$ cat src/rtl/fir_pkg.sv
// fir_pkg: shared FSM states, default parameters and accumulator sizing for fir_stream
package fir_pkg;
    typedef enum logic [1:0] {IDLE, COMPUTE, OUTPUT} state_t;
    localparam int DEF_DATA_W = 6;
    localparam int DEF_COEF_W = 6;
    localparam int DEF_OUT_W  = 8;
    localparam int DEF_TAPS   = 8;
    localparam int DEF_SHIFT  = 0;
    function automatic int acc_width(input int data_w, input int coef_w, input int taps);
        return data_w + coef_w + $clog2(taps);
    endfunction
endpackage

$ cat src/rtl/fir_mac.sv
// fir_mac: signed multiply-accumulate with synchronous clear and enable
module fir_mac import fir_pkg::*; #(
    parameter int A_W   = DEF_COEF_W,
    parameter int B_W   = DEF_DATA_W,
    parameter int ACC_W = acc_width(DEF_DATA_W, DEF_COEF_W, DEF_TAPS)
) (
    input  logic                    clk,
    input  logic                    reset_n,
    input  logic                    clr,
    input  logic                    en,
    input  logic signed [A_W-1:0]   a,
    input  logic signed [B_W-1:0]   b,
    output logic signed [ACC_W-1:0] acc
);
    logic signed [A_W+B_W-1:0] prod;
    logic signed [ACC_W-1:0]   acc_d, acc_q;
    always_comb begin
        prod  = a * b;
        acc_d = clr ? '0 : en ? acc_q + ACC_W'(prod) : acc_q;
    end
    always_ff @(posedge clk or negedge reset_n)
        if (!reset_n) acc_q <= '0;
        else          acc_q <= acc_d;
    assign acc = acc_q;
endmodule

$ cat src/rtl/fir_stream.sv
// fir_stream: streaming FIR with loadable coefficients and one serial MAC;
// define FIR_SATURATE_EN to clamp the output instead of wrapping it.
module fir_stream import fir_pkg::*; #(
    parameter int DATA_W = DEF_DATA_W,
    parameter int COEF_W = DEF_COEF_W,
    parameter int OUT_W  = DEF_OUT_W,
    parameter int TAPS   = DEF_TAPS,
    parameter int SHIFT  = DEF_SHIFT
) (
    input  logic                     clk,
    input  logic                     reset_n,
    input  logic [DATA_W-1:0]        s_axis_fir_tdata,
    input  logic                     s_axis_fir_tvalid,
    input  logic                     s_set_coeffs,
    output logic                     s_axis_fir_tready,
    output logic [OUT_W-1:0]         m_axis_fir_tdata,
    output logic                     m_axis_fir_tvalid,
    input  logic                     m_axis_fir_tready,
    output logic [(OUT_W+7)/8-1:0]   m_axis_fir_tkeep
);
    localparam int ACC_W = acc_width(DATA_W, COEF_W, TAPS);
    localparam int KW    = $clog2(TAPS);
`ifdef FIR_SATURATE_EN
    localparam logic signed [ACC_W-1:0] SAT_HI = ACC_W'((1 << (OUT_W - 1)) - 1);
    localparam logic signed [ACC_W-1:0] SAT_LO = -SAT_HI - 1;
`endif

    state_t                   state_q, state_d;
    logic [KW-1:0]            idx_q, idx_d, k_q, k_d;
    logic signed [DATA_W-1:0] x_q [TAPS];
    logic signed [DATA_W-1:0] x_d [TAPS];
    logic signed [COEF_W-1:0] coef_q [TAPS];
    logic signed [COEF_W-1:0] coef_d [TAPS];
    logic [OUT_W-1:0]         tdata_q, tdata_d, out_w;
    logic                     tvalid_q, tvalid_d, tready_q;
    logic                     accept;
    logic signed [ACC_W-1:0]  acc, acc_sh;

    assign accept = tready_q & s_axis_fir_tvalid;

    fir_mac #(.A_W(COEF_W), .B_W(DATA_W), .ACC_W(ACC_W)) u_mac (
        .clk     (clk),
        .reset_n (reset_n),
        .clr     (accept & ~s_set_coeffs),
        .en      (state_q == COMPUTE),
        .a       (coef_q[k_q]),
        .b       (x_q[k_q]),
        .acc     (acc)
    );

    always_comb begin
        acc_sh = acc >>> SHIFT;
`ifdef FIR_SATURATE_EN
        out_w = acc_sh > SAT_HI ? OUT_W'(SAT_HI) : acc_sh < SAT_LO ? OUT_W'(SAT_LO) : OUT_W'(acc_sh);
`else
        out_w = OUT_W'(acc_sh);
`endif
    end

    always_comb begin
        state_d  = state_q;
        idx_d    = idx_q;
        k_d      = k_q;
        x_d      = x_q;
        coef_d   = coef_q;
        tdata_d  = tdata_q;
        tvalid_d = tvalid_q;
        case (state_q)
            IDLE: if (accept) begin
                if (s_set_coeffs) begin
                    coef_d[idx_q] = COEF_W'(signed'(s_axis_fir_tdata));
                    idx_d         = idx_q == KW'(TAPS - 1) ? '0 : idx_q + 1'b1;
                end else begin
                    for (int i = TAPS - 1; i > 0; i--) x_d[i] = x_q[i-1];
                    x_d[0]  = s_axis_fir_tdata;
                    k_d     = '0;
                    state_d = COMPUTE;
                end
            end
            COMPUTE: begin
                k_d     = k_q == KW'(TAPS - 1) ? '0 : k_q + 1'b1;
                state_d = k_q == KW'(TAPS - 1) ? OUTPUT : COMPUTE;
            end
            // first OUTPUT cycle registers the result, then it is held for the consumer
            OUTPUT: if (!tvalid_q) begin
                tvalid_d = 1'b1;
                tdata_d  = out_w;
            end else if (m_axis_fir_tready) begin
                tvalid_d = 1'b0;
                state_d  = IDLE;
            end
            default: state_d = IDLE;
        endcase
    end

    always_ff @(posedge clk or negedge reset_n)
        if (!reset_n) begin
            state_q  <= IDLE;
            idx_q    <= '0;
            k_q      <= '0;
            tdata_q  <= '0;
            tvalid_q <= 1'b0;
            tready_q <= 1'b0;
            for (int i = 0; i < TAPS; i++) begin
                x_q[i]    <= '0;
                coef_q[i] <= (i == 0) ? COEF_W'(1) : '0;
            end
        end else begin
            state_q  <= state_d;
            idx_q    <= idx_d;
            k_q      <= k_d;
            x_q      <= x_d;
            coef_q   <= coef_d;
            tdata_q  <= tdata_d;
            tvalid_q <= tvalid_d;
            tready_q <= state_d == IDLE;
        end

    assign s_axis_fir_tready = tready_q;
    assign m_axis_fir_tdata  = tdata_q;
    assign m_axis_fir_tvalid = tvalid_q;
    assign m_axis_fir_tkeep  = {((OUT_W + 7) / 8){tvalid_q}};
endmodule

$ cat config.mk
export PLATFORM = asap7
export DESIGN_NAME = fir_stream
export DESIGN_NICKNAME = d
export VERILOG_FILES = /design/src/rtl/fir_pkg.sv /design/src/rtl/fir_mac.sv /design/src/rtl/fir_stream.sv
export SDC_FILE = /design/constraint.sdc
export NUM_CORES = 1
export LEC_CHECK = 0
export ABC_AREA = 1
export BUFFER_PORTS_ARGS = -buffer_cell BUFx2_ASAP7_75t_R
export CORE_MARGIN = 0.75
export CORE_UTILIZATION = 25
export CORNER = TC
export CTS_CLUSTER_SIZE = 20
export DETAILED_ROUTE_END_ITERATION = 10
export GPL_TIMING_DRIVEN = 0
export PLACE_DENSITY_LB_ADDON = 0.3
export SYNTH_ARGS = -nofsm -noshare
export SYNTH_HDL_FRONTEND = slang
export SYNTH_HIERARCHICAL = 1
export SYNTH_MINIMUM_KEEP_SIZE = 0
export SYNTH_SLANG_ARGS = --single-unit
$ cat constraint.sdc
# times in ps, capacitances in fF
create_clock -name clk -period 1053 [get_ports clk]
set_clock_uncertainty 20 [all_clocks]
set_input_delay 210.6 -clock clk [delete_from_list [all_inputs] [get_ports clk]]
set_output_delay 210.6 -clock clk [all_outputs]
set_load 0.5 [all_outputs]
==> results of run 1 <==
## worst max-delay path by stage
stage | to | cells past startpoint | slack, ps
6_report | u_mac/acc[7]$_DFFE_PN0P_ | 21 | 79
5_1_grt | u_mac/acc[7]$_DFFE_PN0P_ | 21 | 34
4_1_cts | u_mac/acc[7]$_DFFE_PN0P_ | 21 | 79
3_5_place_dp | u_mac/acc[7]$_DFFE_PN0P_ | 21 | 89
3_3_place_gp | u_mac/acc[7]$_DFFE_PN0P_ | 21 | 95
2_1_floorplan | u_mac/acc[7]$_DFFE_PN0P_ | 21 | 182
## sequential cells by signal, summed over array words and instances, names as in the netlist
register,cells
x_q,48
s_axis_fir_tready,1
m_axis_fir_tdata,8
coef_q,48
m_axis_fir_tkeep,1
idx_q,3
state_q,2
k_q,3
u_mac/acc,8
## metal layers
layer	share of wire	track usage
M2	0.43	0.147
M3	0.50	0.117
M4	0.051	0.0167
M5	0.013	0.0134
M6	0	0
M7	0	0
## per-stage QoR
step                instance area [um2]  cells  worst slack (ps)  hold WS [ps]   util
global placement                    134   1186              94.6          36.8  0.277
detailed placement                  135   1188              88.7          37.8  0.278
global route                        142   1220              33.6          39.5  0.293
finish                              142   1220              79.1          37.1  0.293
CTS                                 142   1220              79.0          37.1  0.293
floorplan                           128   1009               182          35.0      -
## worst max-delay path, delay by kind of cell (launching register included)
kind / cells / cell delay, ps
adders and majority gates: 6 / 446
buffers and inverters: 7 / 187
DFF: 1 / 76
AOI/OAI and AO/OA: 5 / 122
xor gates and xnor gates: 1 / 56
and+or+nand+nor: 2 / 40
## cell type report
class,count,area [um2],share of cell area
buffer,64,5.22,0.0368
multi-input combinational,588,65.9,0.465
clock buffer,28,6.94,0.0490
tap,162,4.72,0.0333
timing repair buffer,17,2.00,0.0141
inverter,113,5.06,0.0357
clock inverter,4,0.292,0.00206
sequential,122,46.2,0.326
tie,122,5.34,0.0377
## cells in the final DEF (no fill, tap or decap), drive strengths merged, types with 3 or more instances in the layout
cell and n:
AND2 35, AO21 76, AO22 6, AOI21 24, AOI211 12, BUF 109, DFFASRHQN 122, FA 19
INV 117, MAJ 3, NAND2 90, NAND3 48, NOR2 84, NOR3 3, OA21 31, OAI21 127
TIEHI 122, XNOR2 6, XOR2 14
==> metrics.txt, run 1 <==
outcome finished, final reports clean; CTS Sinks 122; max cap viols 0; kind of critical path register to register; post-DP HPWL 1.93 mm; Tightest Pin Transition 121 ps; DIE AREA about 560 um2; global-route wire length before repair roughly 4.1 mm; vias in the first global route 7,403; Avg Inst Size Synth 0.138 um2; Reg-to-Reg End u_mac/acc[7]$_DFFE_PN0P_; port bufs 15; Skew-Pair Late Insertion Delay 81 ps; Slew HR 0.621; # diodes 0; setup violators final 0; wire length per cell 2.17 um; M2 Routed Length roughly 1.2 mm; Vias/cell between 6 and 7; FMAX just over 1 GHz; Hold Startpoint x_q[24]$_DFFE_PN0P_; clock-pin slew on the worst setup and hold paths 12 ps; CTS tree built; DRT iter0 DRCs roughly 120; Antenna Nets Post-Route 0; RSZ-0062 raised after global routing no; Ports 22; R2R Setup Slk slightly below 80 ps; Longest Clk Path Bufs 2; DRT Wirelength 2.65 mm; fin. max-slew vios 0; min Tclk post-route 974 ps; cell area after synthesis 123 um2; share of cells above drive strength 1 0.203; WP data required 1092 ps; gr ovfl total 0; largest net degree at the start of global routing 51; nets@finish 1,075; Crit. End Element register; Die H 23.6 um; cts hold-fix bufs 0; CP max stage cell FAx1; Fin. Hold Viols 0; Syn-to-layout area delta 15.7%; worst reg-to-reg path cell count 21; Synth warnings 33; DRC errors left 0; HP Class register to register; CP Launch Point k_q[1]$_DFFE_PN0P_; hold depth 1; buffer count from post-CTS setup fixing 0; CP Max Fanout 10; die width 23.6 um; Slowest Stage Delay on Critical Path 118 ps; clock root buffer BUFx8; CTS H-tree lvls 4; gr usage total 0.0600; crit path cell chain INVx1 -> BUFx2 -> BUFx2 -> AOI211x1 -> OAI21x1 -> NAND2x1 -> BUFx4f -> AND2x4 -> INVx4 -> FAx1 -> FAx1 -> INVx1 -> FAx1 -> FAx1 -> FAx1 -> XOR2x2 -> AO221x1 -> OA21x2 -> FAx1 -> INVx1 -> AO22x1; Crit Reg-Reg Startpoint k_q[1]$_DFFE_PN0P_; gpl congestion ~0.53; initial core utilization 0.254; DRT Pass-1 Iters 3; most frequent CP cell FAx1; CP startpoint kind register; post_cts resized 0; setup_tns 0 ps; core box area 483 um2; Fillers 2,260; period utilisation layout 0.925; Row Count 81; M4 wire len 136 um; Cells after Synth 889; crit path DAT 1013 ps; Worst Hold Path EP x_q[18]$_DFFE_PN0P_; Vias 8,089; number of buffers created by CTS 17; M3 routed WL between 1 and 1.5 mm
Power of run 1 is not shown: default switching activity piles up to over one toggle a cycle in this logic, so the estimate is an artifact.
==> run 2: changes to the inputs <==
--- a/config.mk
+++ b/config.mk
@@ -10,9 +10,9 @@
 export CORE_MARGIN = 0.75
 export CORE_UTILIZATION = 25
 export CORNER = TC
+export CTS_BUF_LIST = BUFx2_ASAP7_75t_R
 export CTS_CLUSTER_SIZE = 20
 export DETAILED_ROUTE_END_ITERATION = 10
-export GPL_TIMING_DRIVEN = 0
 export PLACE_DENSITY_LB_ADDON = 0.3
 export SYNTH_ARGS = -nofsm -noshare
 export SYNTH_HDL_FRONTEND = slang
==> run 2 against run 1 <==
Compared with the run above:
- first-iteration DRC count up 43%
- register-to-register slack worse by 14 ps
- worst setup slack worse by 14 ps
- sequential share of layout area up 2.3 points
- critical path depth down 2
- maximum frequency down 1.4%
- non-clock buffer count down 51
- critical endpoint unchanged
- largest cell class unchanged
==> metrics.txt, run 2 (synthesized netlist as in run 1, its figures left out) <==
pre-CTS setup slack 85.3 ps; Fillers 2,179; setup violators final 0; period utilisation layout 0.938; largest net degree at the start of global routing 65; Row Count 81; Syn-to-layout area delta 7.91%; commonest cells after routing, fill and taps aside 127 x OAI21x1, 122 x DFFASRHQNx1, 122 x TIEHIx1; CTS tree built; buffer count from post-CTS setup fixing 0; CP startpoint kind register; HP Class register to register; max cap viols 0; setup_tns 0 ps; outcome finished, final reports clean; Tightest Pin Transition 267 ps; Crit. End Element register; Reg-to-Reg End u_mac/acc[7]$_DFFE_PN0P_; gr ovfl total 0; Slew HR 0.167; crit path DAT 1037 ps; DRT Wirelength 2.37 mm; fin. max-slew vios 0; gpl congestion 0.554; FMAX 1.01 GHz; number of buffers created by CTS 17; R2R Setup Slk 65 ps; WP data required 1102 ps; gr usage total 0.0537; CTS H-tree lvls 4; initial core utilization 0.254; port bufs 21; worst reg-to-reg path cell count 19; CP Max Fanout 50; clock-pin slew on the worst setup and hold paths 40 ps; CTS Sinks between 100 and 150; DRC errors left 0; global-route wire length before repair ~3.8 mm; share of cells above drive strength 1 0.164; vias in the first global route 7,036; nets@finish slightly above 1,000; Ports 22; hold_ws 30.1 ps; Vias/cell 6.59; post-DP HPWL approximately 1.6 mm; Skew-Pair Late Insertion Delay 89 ps; DRT Pass-1 Iters 3; die width between 20 and 25 um; Fin. Hold Viols 0; RSZ-0062 raised after global routing no; core box area 483 um2; Regs by FF count coef_q: 48 flops, x_q: 48 flops; cts hold-fix bufs 0; Vias ~7,700; post-route setup slack 65.3 ps; Longest Clk Path Bufs 2; clock root buffer BUFx2; post_cts resized 0; DIE AREA 559 um2; worst setup path endpoint u_mac/acc[7]$_DFFE_PN0P_; # diodes 0; Antenna Nets Post-Route 0; Crit Reg-Reg Startpoint k_q[0]$_DFFE_PN0P_; Die H 23.6 um; commonest non-fill, non-tap cell in the layout OAI21x1; min Tclk post-route 988 ps; wire length per cell 2.03 um; DRT iter0 DRCs 177; CP Launch Point k_q[0]$_DFFE_PN0P_; kind of critical path register to register
[run 2: cell types whose count changed in the layout (fill, tap and decap cells not counted), moves of 3 or more]
cell     delta
BUFx8       -4
BUFx2      -25
BUFx4f      -3
INVx5       +4
BUFx3       -6
BUFx16f    -16
INVx2       +4
BUFx10      -4
[run 2: final cells by class]
type                            instances  area (um2)  area share
Multi-Input combinational cell        588        65.9       0.499
Sequential cell                       122        46.2       0.350
Tie cell                              122        5.34      0.0404
Inverter                              113        5.09      0.0385
Tap cell                              162        4.72      0.0357
Timing Repair Buffer                   30        2.45      0.0185
Clock buffer                           17        1.24     0.00937
Clock inverter                         14        1.22     0.00926
[run 2: how the worst min path moves through the flow]
stage	startpoint	endpoint	slack, ps	depth (start not counted)
2_1_floorplan	m_axis_fir_tkeep$_DFFE_PN0P_	m_axis_fir_tkeep$_DFFE_PN0P_	35	1
3_3_place_gp	m_axis_fir_tkeep$_DFFE_PN0P_	m_axis_fir_tkeep$_DFFE_PN0P_	37	1
3_5_place_dp	m_axis_fir_tkeep$_DFFE_PN0P_	m_axis_fir_tkeep$_DFFE_PN0P_	38	1
4_1_cts	x_q[25]$_DFFE_PN0P_	x_q[19]$_DFFE_PN0P_	31	1
5_1_grt	x_q[25]$_DFFE_PN0P_	x_q[19]$_DFFE_PN0P_	34	1
6_report	x_q[25]$_DFFE_PN0P_	x_q[19]$_DFFE_PN0P_	30	1
[run 2: per-stage QoR]
| stage | instance area [um2] | std cells | utilization |
|---|---|---|---|
| 4_1_cts | 132 | 1168 | 0.274 |
| 3_5_place_dp | 130 | 1137 | 0.269 |
| 5_1_grt | 132 | 1168 | 0.274 |
| 3_3_place_gp | 130 | 1137 | 0.269 |
| 6_report | 132 | 1168 | 0.274 |
| 2_1_floorplan | 128 | 1009 | - |
[run 2: metal layers]
metal | vias to the layer above | GRT usage | wire length (um)
M7 | - | 0 | 0
M6 | 0 | 0 | 0
M5 | 0 | 0.0119 | 32
M4 | 32 | 0.0129 | 93
M3 | 220 | 0.102 | 1170
M2 | 4537 | 0.136 | 1080
M1 | 2907 | - | -
[run 2: critical path, cell delays in order (launching register included)]
cell,delay (ps)
DFFASRHQNx1,71
BUFx3,52
AND2x2,55
AOI211x1,18
OAI21x1,16
NAND2x1,48
AND2x4,35
INVx4,8
FAx1,65
FAx1,57
INVx1,19
FAx1,58
FAx1,107
FAx1,115
XOR2x2,55
AO221x1,26
OA21x2,24
FAx1,38
INVx1,12
AO22x1,22
Power of run 2 is left out for the same reason.
==> run 3: changes to the inputs <==
==> constraint.sdc (replaced) <==
# times in ps, capacitances in fF
create_clock -name clk -period 1071 [get_ports clk]
set_clock_uncertainty 20 [all_clocks]
set_input_delay 214.2 -clock clk [delete_from_list [all_inputs] [get_ports clk]]
set_output_delay 214.2 -clock clk [all_outputs]
set_load 0.5 [all_outputs]
==> run 3 against run 2 <==
Compared with the run above:
- critical endpoint unchanged
- global-route usage about the same
- non-clock buffer count up 1
- final cell count up 0.17%
- utilization up 0.079 points
- flip-flop and latch count unchanged
- routed wire length up 0.72%
- critical path type unchanged
- hold slack better by 2.1 ps
- worst setup slack better by 37 ps
- first-iteration DRC count up 18%
- count of clock-buffer cells in the layout unchanged
- register-to-register slack better by 37 ps
==> metrics.txt, run 3 (synthesized netlist as in run 1, its figures left out) <==
global-route wire length before repair ~3.8 mm; wire length per cell approximately 2.0 um; min Tclk post-route 968 ps; fin. max-slew vios 0; CP max stage cell FAx1; Die H 23.6 um; port bufs 21; setup_tns 0 ps; Fillers around 2,200; post-DP HPWL 1.64 mm; DIE AREA 559 um2; Multi-input gate area 65.9 um2; core box area between 400 and 500 um2; kind of critical path register to register; HP Class register to register; commonest cells after routing, fill and taps aside 127 x OAI21x1, 122 x DFFASRHQNx1, 122 x TIEHIx1; post_cts resized 0; DRT iter0 DRCs 209; Vias/cell 6.60; DRC errors left 0; Syn-to-layout area delta 8.22%; CTS Sinks ~120; # diodes 0; Regs by FF count coef_q: 48 flops, x_q: 48 flops; DRT Pass-1 Iters 2; cts hold-fix bufs 0; Antenna Nets Post-Route 0; sequential cell area approximately 46 um2; commonest non-fill, non-tap cell in the layout OAI21x1; period utilisation layout 0.904; Slew HR 0.258; FMAX 1.03 GHz; Vias 7,719; WP data required 1119 ps; Tightest Pin Transition 237 ps; clock-pin slew on the worst setup and hold paths 39 ps; setup violators final 0; gr usage total 0.0540; Crit. End Element register; Slowest Stage Delay on Critical Path about 120 ps; Longest Clk Path Bufs 2; Skew-Pair Late Insertion Delay 87 ps; gpl congestion 0.539; Ports 22; number of buffers created by CTS 17; largest net degree at the start of global routing just under 70; crit path DAT approximately 1000 ps; CP Max Fanout 34; clock root buffer BUFx2; gr ovfl total 0; DRT Wirelength about 2.4 mm; initial core utilization 0.254; critical path buffer and inverter count 5; CP top delay family adder cells; RSZ-0062 raised after global routing no; CTS H-tree lvls 4; Row Count ~80; outcome finished, final reports clean; CTS tree built; die width between 20 and 25 um; max cap viols 0; Fin. Hold Viols 0; most frequent CP cell FAx1; buffer count from post-CTS setup fixing 0; vias in the first global route 6,996; crit path cell chain INVx2 -> BUFx3 -> AO21x1 -> AOI21x1 -> OAI21x1 -> NAND2x1 -> AND2x4 -> INVx4 -> FAx1 -> FAx1 -> INVx1 -> FAx1 -> FAx1 -> FAx1 -> XOR2x2 -> AO221x1 -> OA21x2 -> FAx1 -> INVx1 -> AO22x1; share of cells above drive strength 1 0.166; CP startpoint kind register; nets@finish around 1,000
## run 3: changes by cell type in the layout (fill, tap and decap cells not counted)
cell	previous run	this run
BUFx6f	2	3
CKINVDCx5p33	0	1
INVx2	7	8
INVx3	5	7
INVx4	3	2
INVx5	4	2
## run 3: final cells by class
cell class	count	area share
clock buffers	17	0.00935
clock inverters	15	0.0110
repair buffers	31	0.0196
multi-input cells	588	0.497
flip-flops and latches	122	0.349
inverters	113	0.0384
tie cells	122	0.0402
well taps	162	0.0356
## run 3: path summary, 6_finish.rpt
kind | startpoint | end | slack (ps) | cells after the start
setup / recovery | k_q[1]$_DFFE_PN0P_ | u_mac/acc[7]$_DFFE_PN0P_ | 103 | 20
min in group asynchronous | reset_n | u_mac/acc[7]$_DFFE_PN0P_ | 114 | 1
hold / removal | x_q[18]$_DFFE_PN0P_ | x_q[12]$_DFFE_PN0P_ | 32 | 1
setup reg to reg | k_q[1]$_DFFE_PN0P_ | u_mac/acc[7]$_DFFE_PN0P_ | 103 | 20
hold reg to reg | x_q[18]$_DFFE_PN0P_ | x_q[12]$_DFFE_PN0P_ | 32 | 1
max in group asynchronous | reset_n | coef_q[42]$_DFFE_PN1P_ | 750 | 2
## run 3: per-layer routing
| layer | vias up | GRT usage | routed length (um) |
|---|---|---|---|
| M7 | - | 0 | 0 |
| M6 | 0 | 0 | 0 |
| M5 | 0 | 0.0116 | 33 |
| M1 | 2910 | - | - |
| M2 | 4528 | 0.134 | 1050 |
| M4 | 32 | 0.0130 | 121 |
| M3 | 249 | 0.105 | 1180 |
## run 3: per-stage QoR
| step | instances | setup slack (ps) | util | instance area (um2) | hold WS, ps |
|---|---|---|---|---|---|
| global route | 1170 | 50.3 | 0.275 | 133 | 35.4 |
| floorplan | 1009 | 200 | - | 128 | 35.0 |
| global placement | 1138 | 117 | 0.269 | 130 | 36.6 |
| CTS | 1170 | 102 | 0.275 | 133 | 31.8 |
| detailed placement | 1138 | 111 | 0.269 | 130 | 36.9 |
| finish | 1170 | 103 | 0.275 | 133 | 32.2 |
Power of run 3 is left out for the same reason.
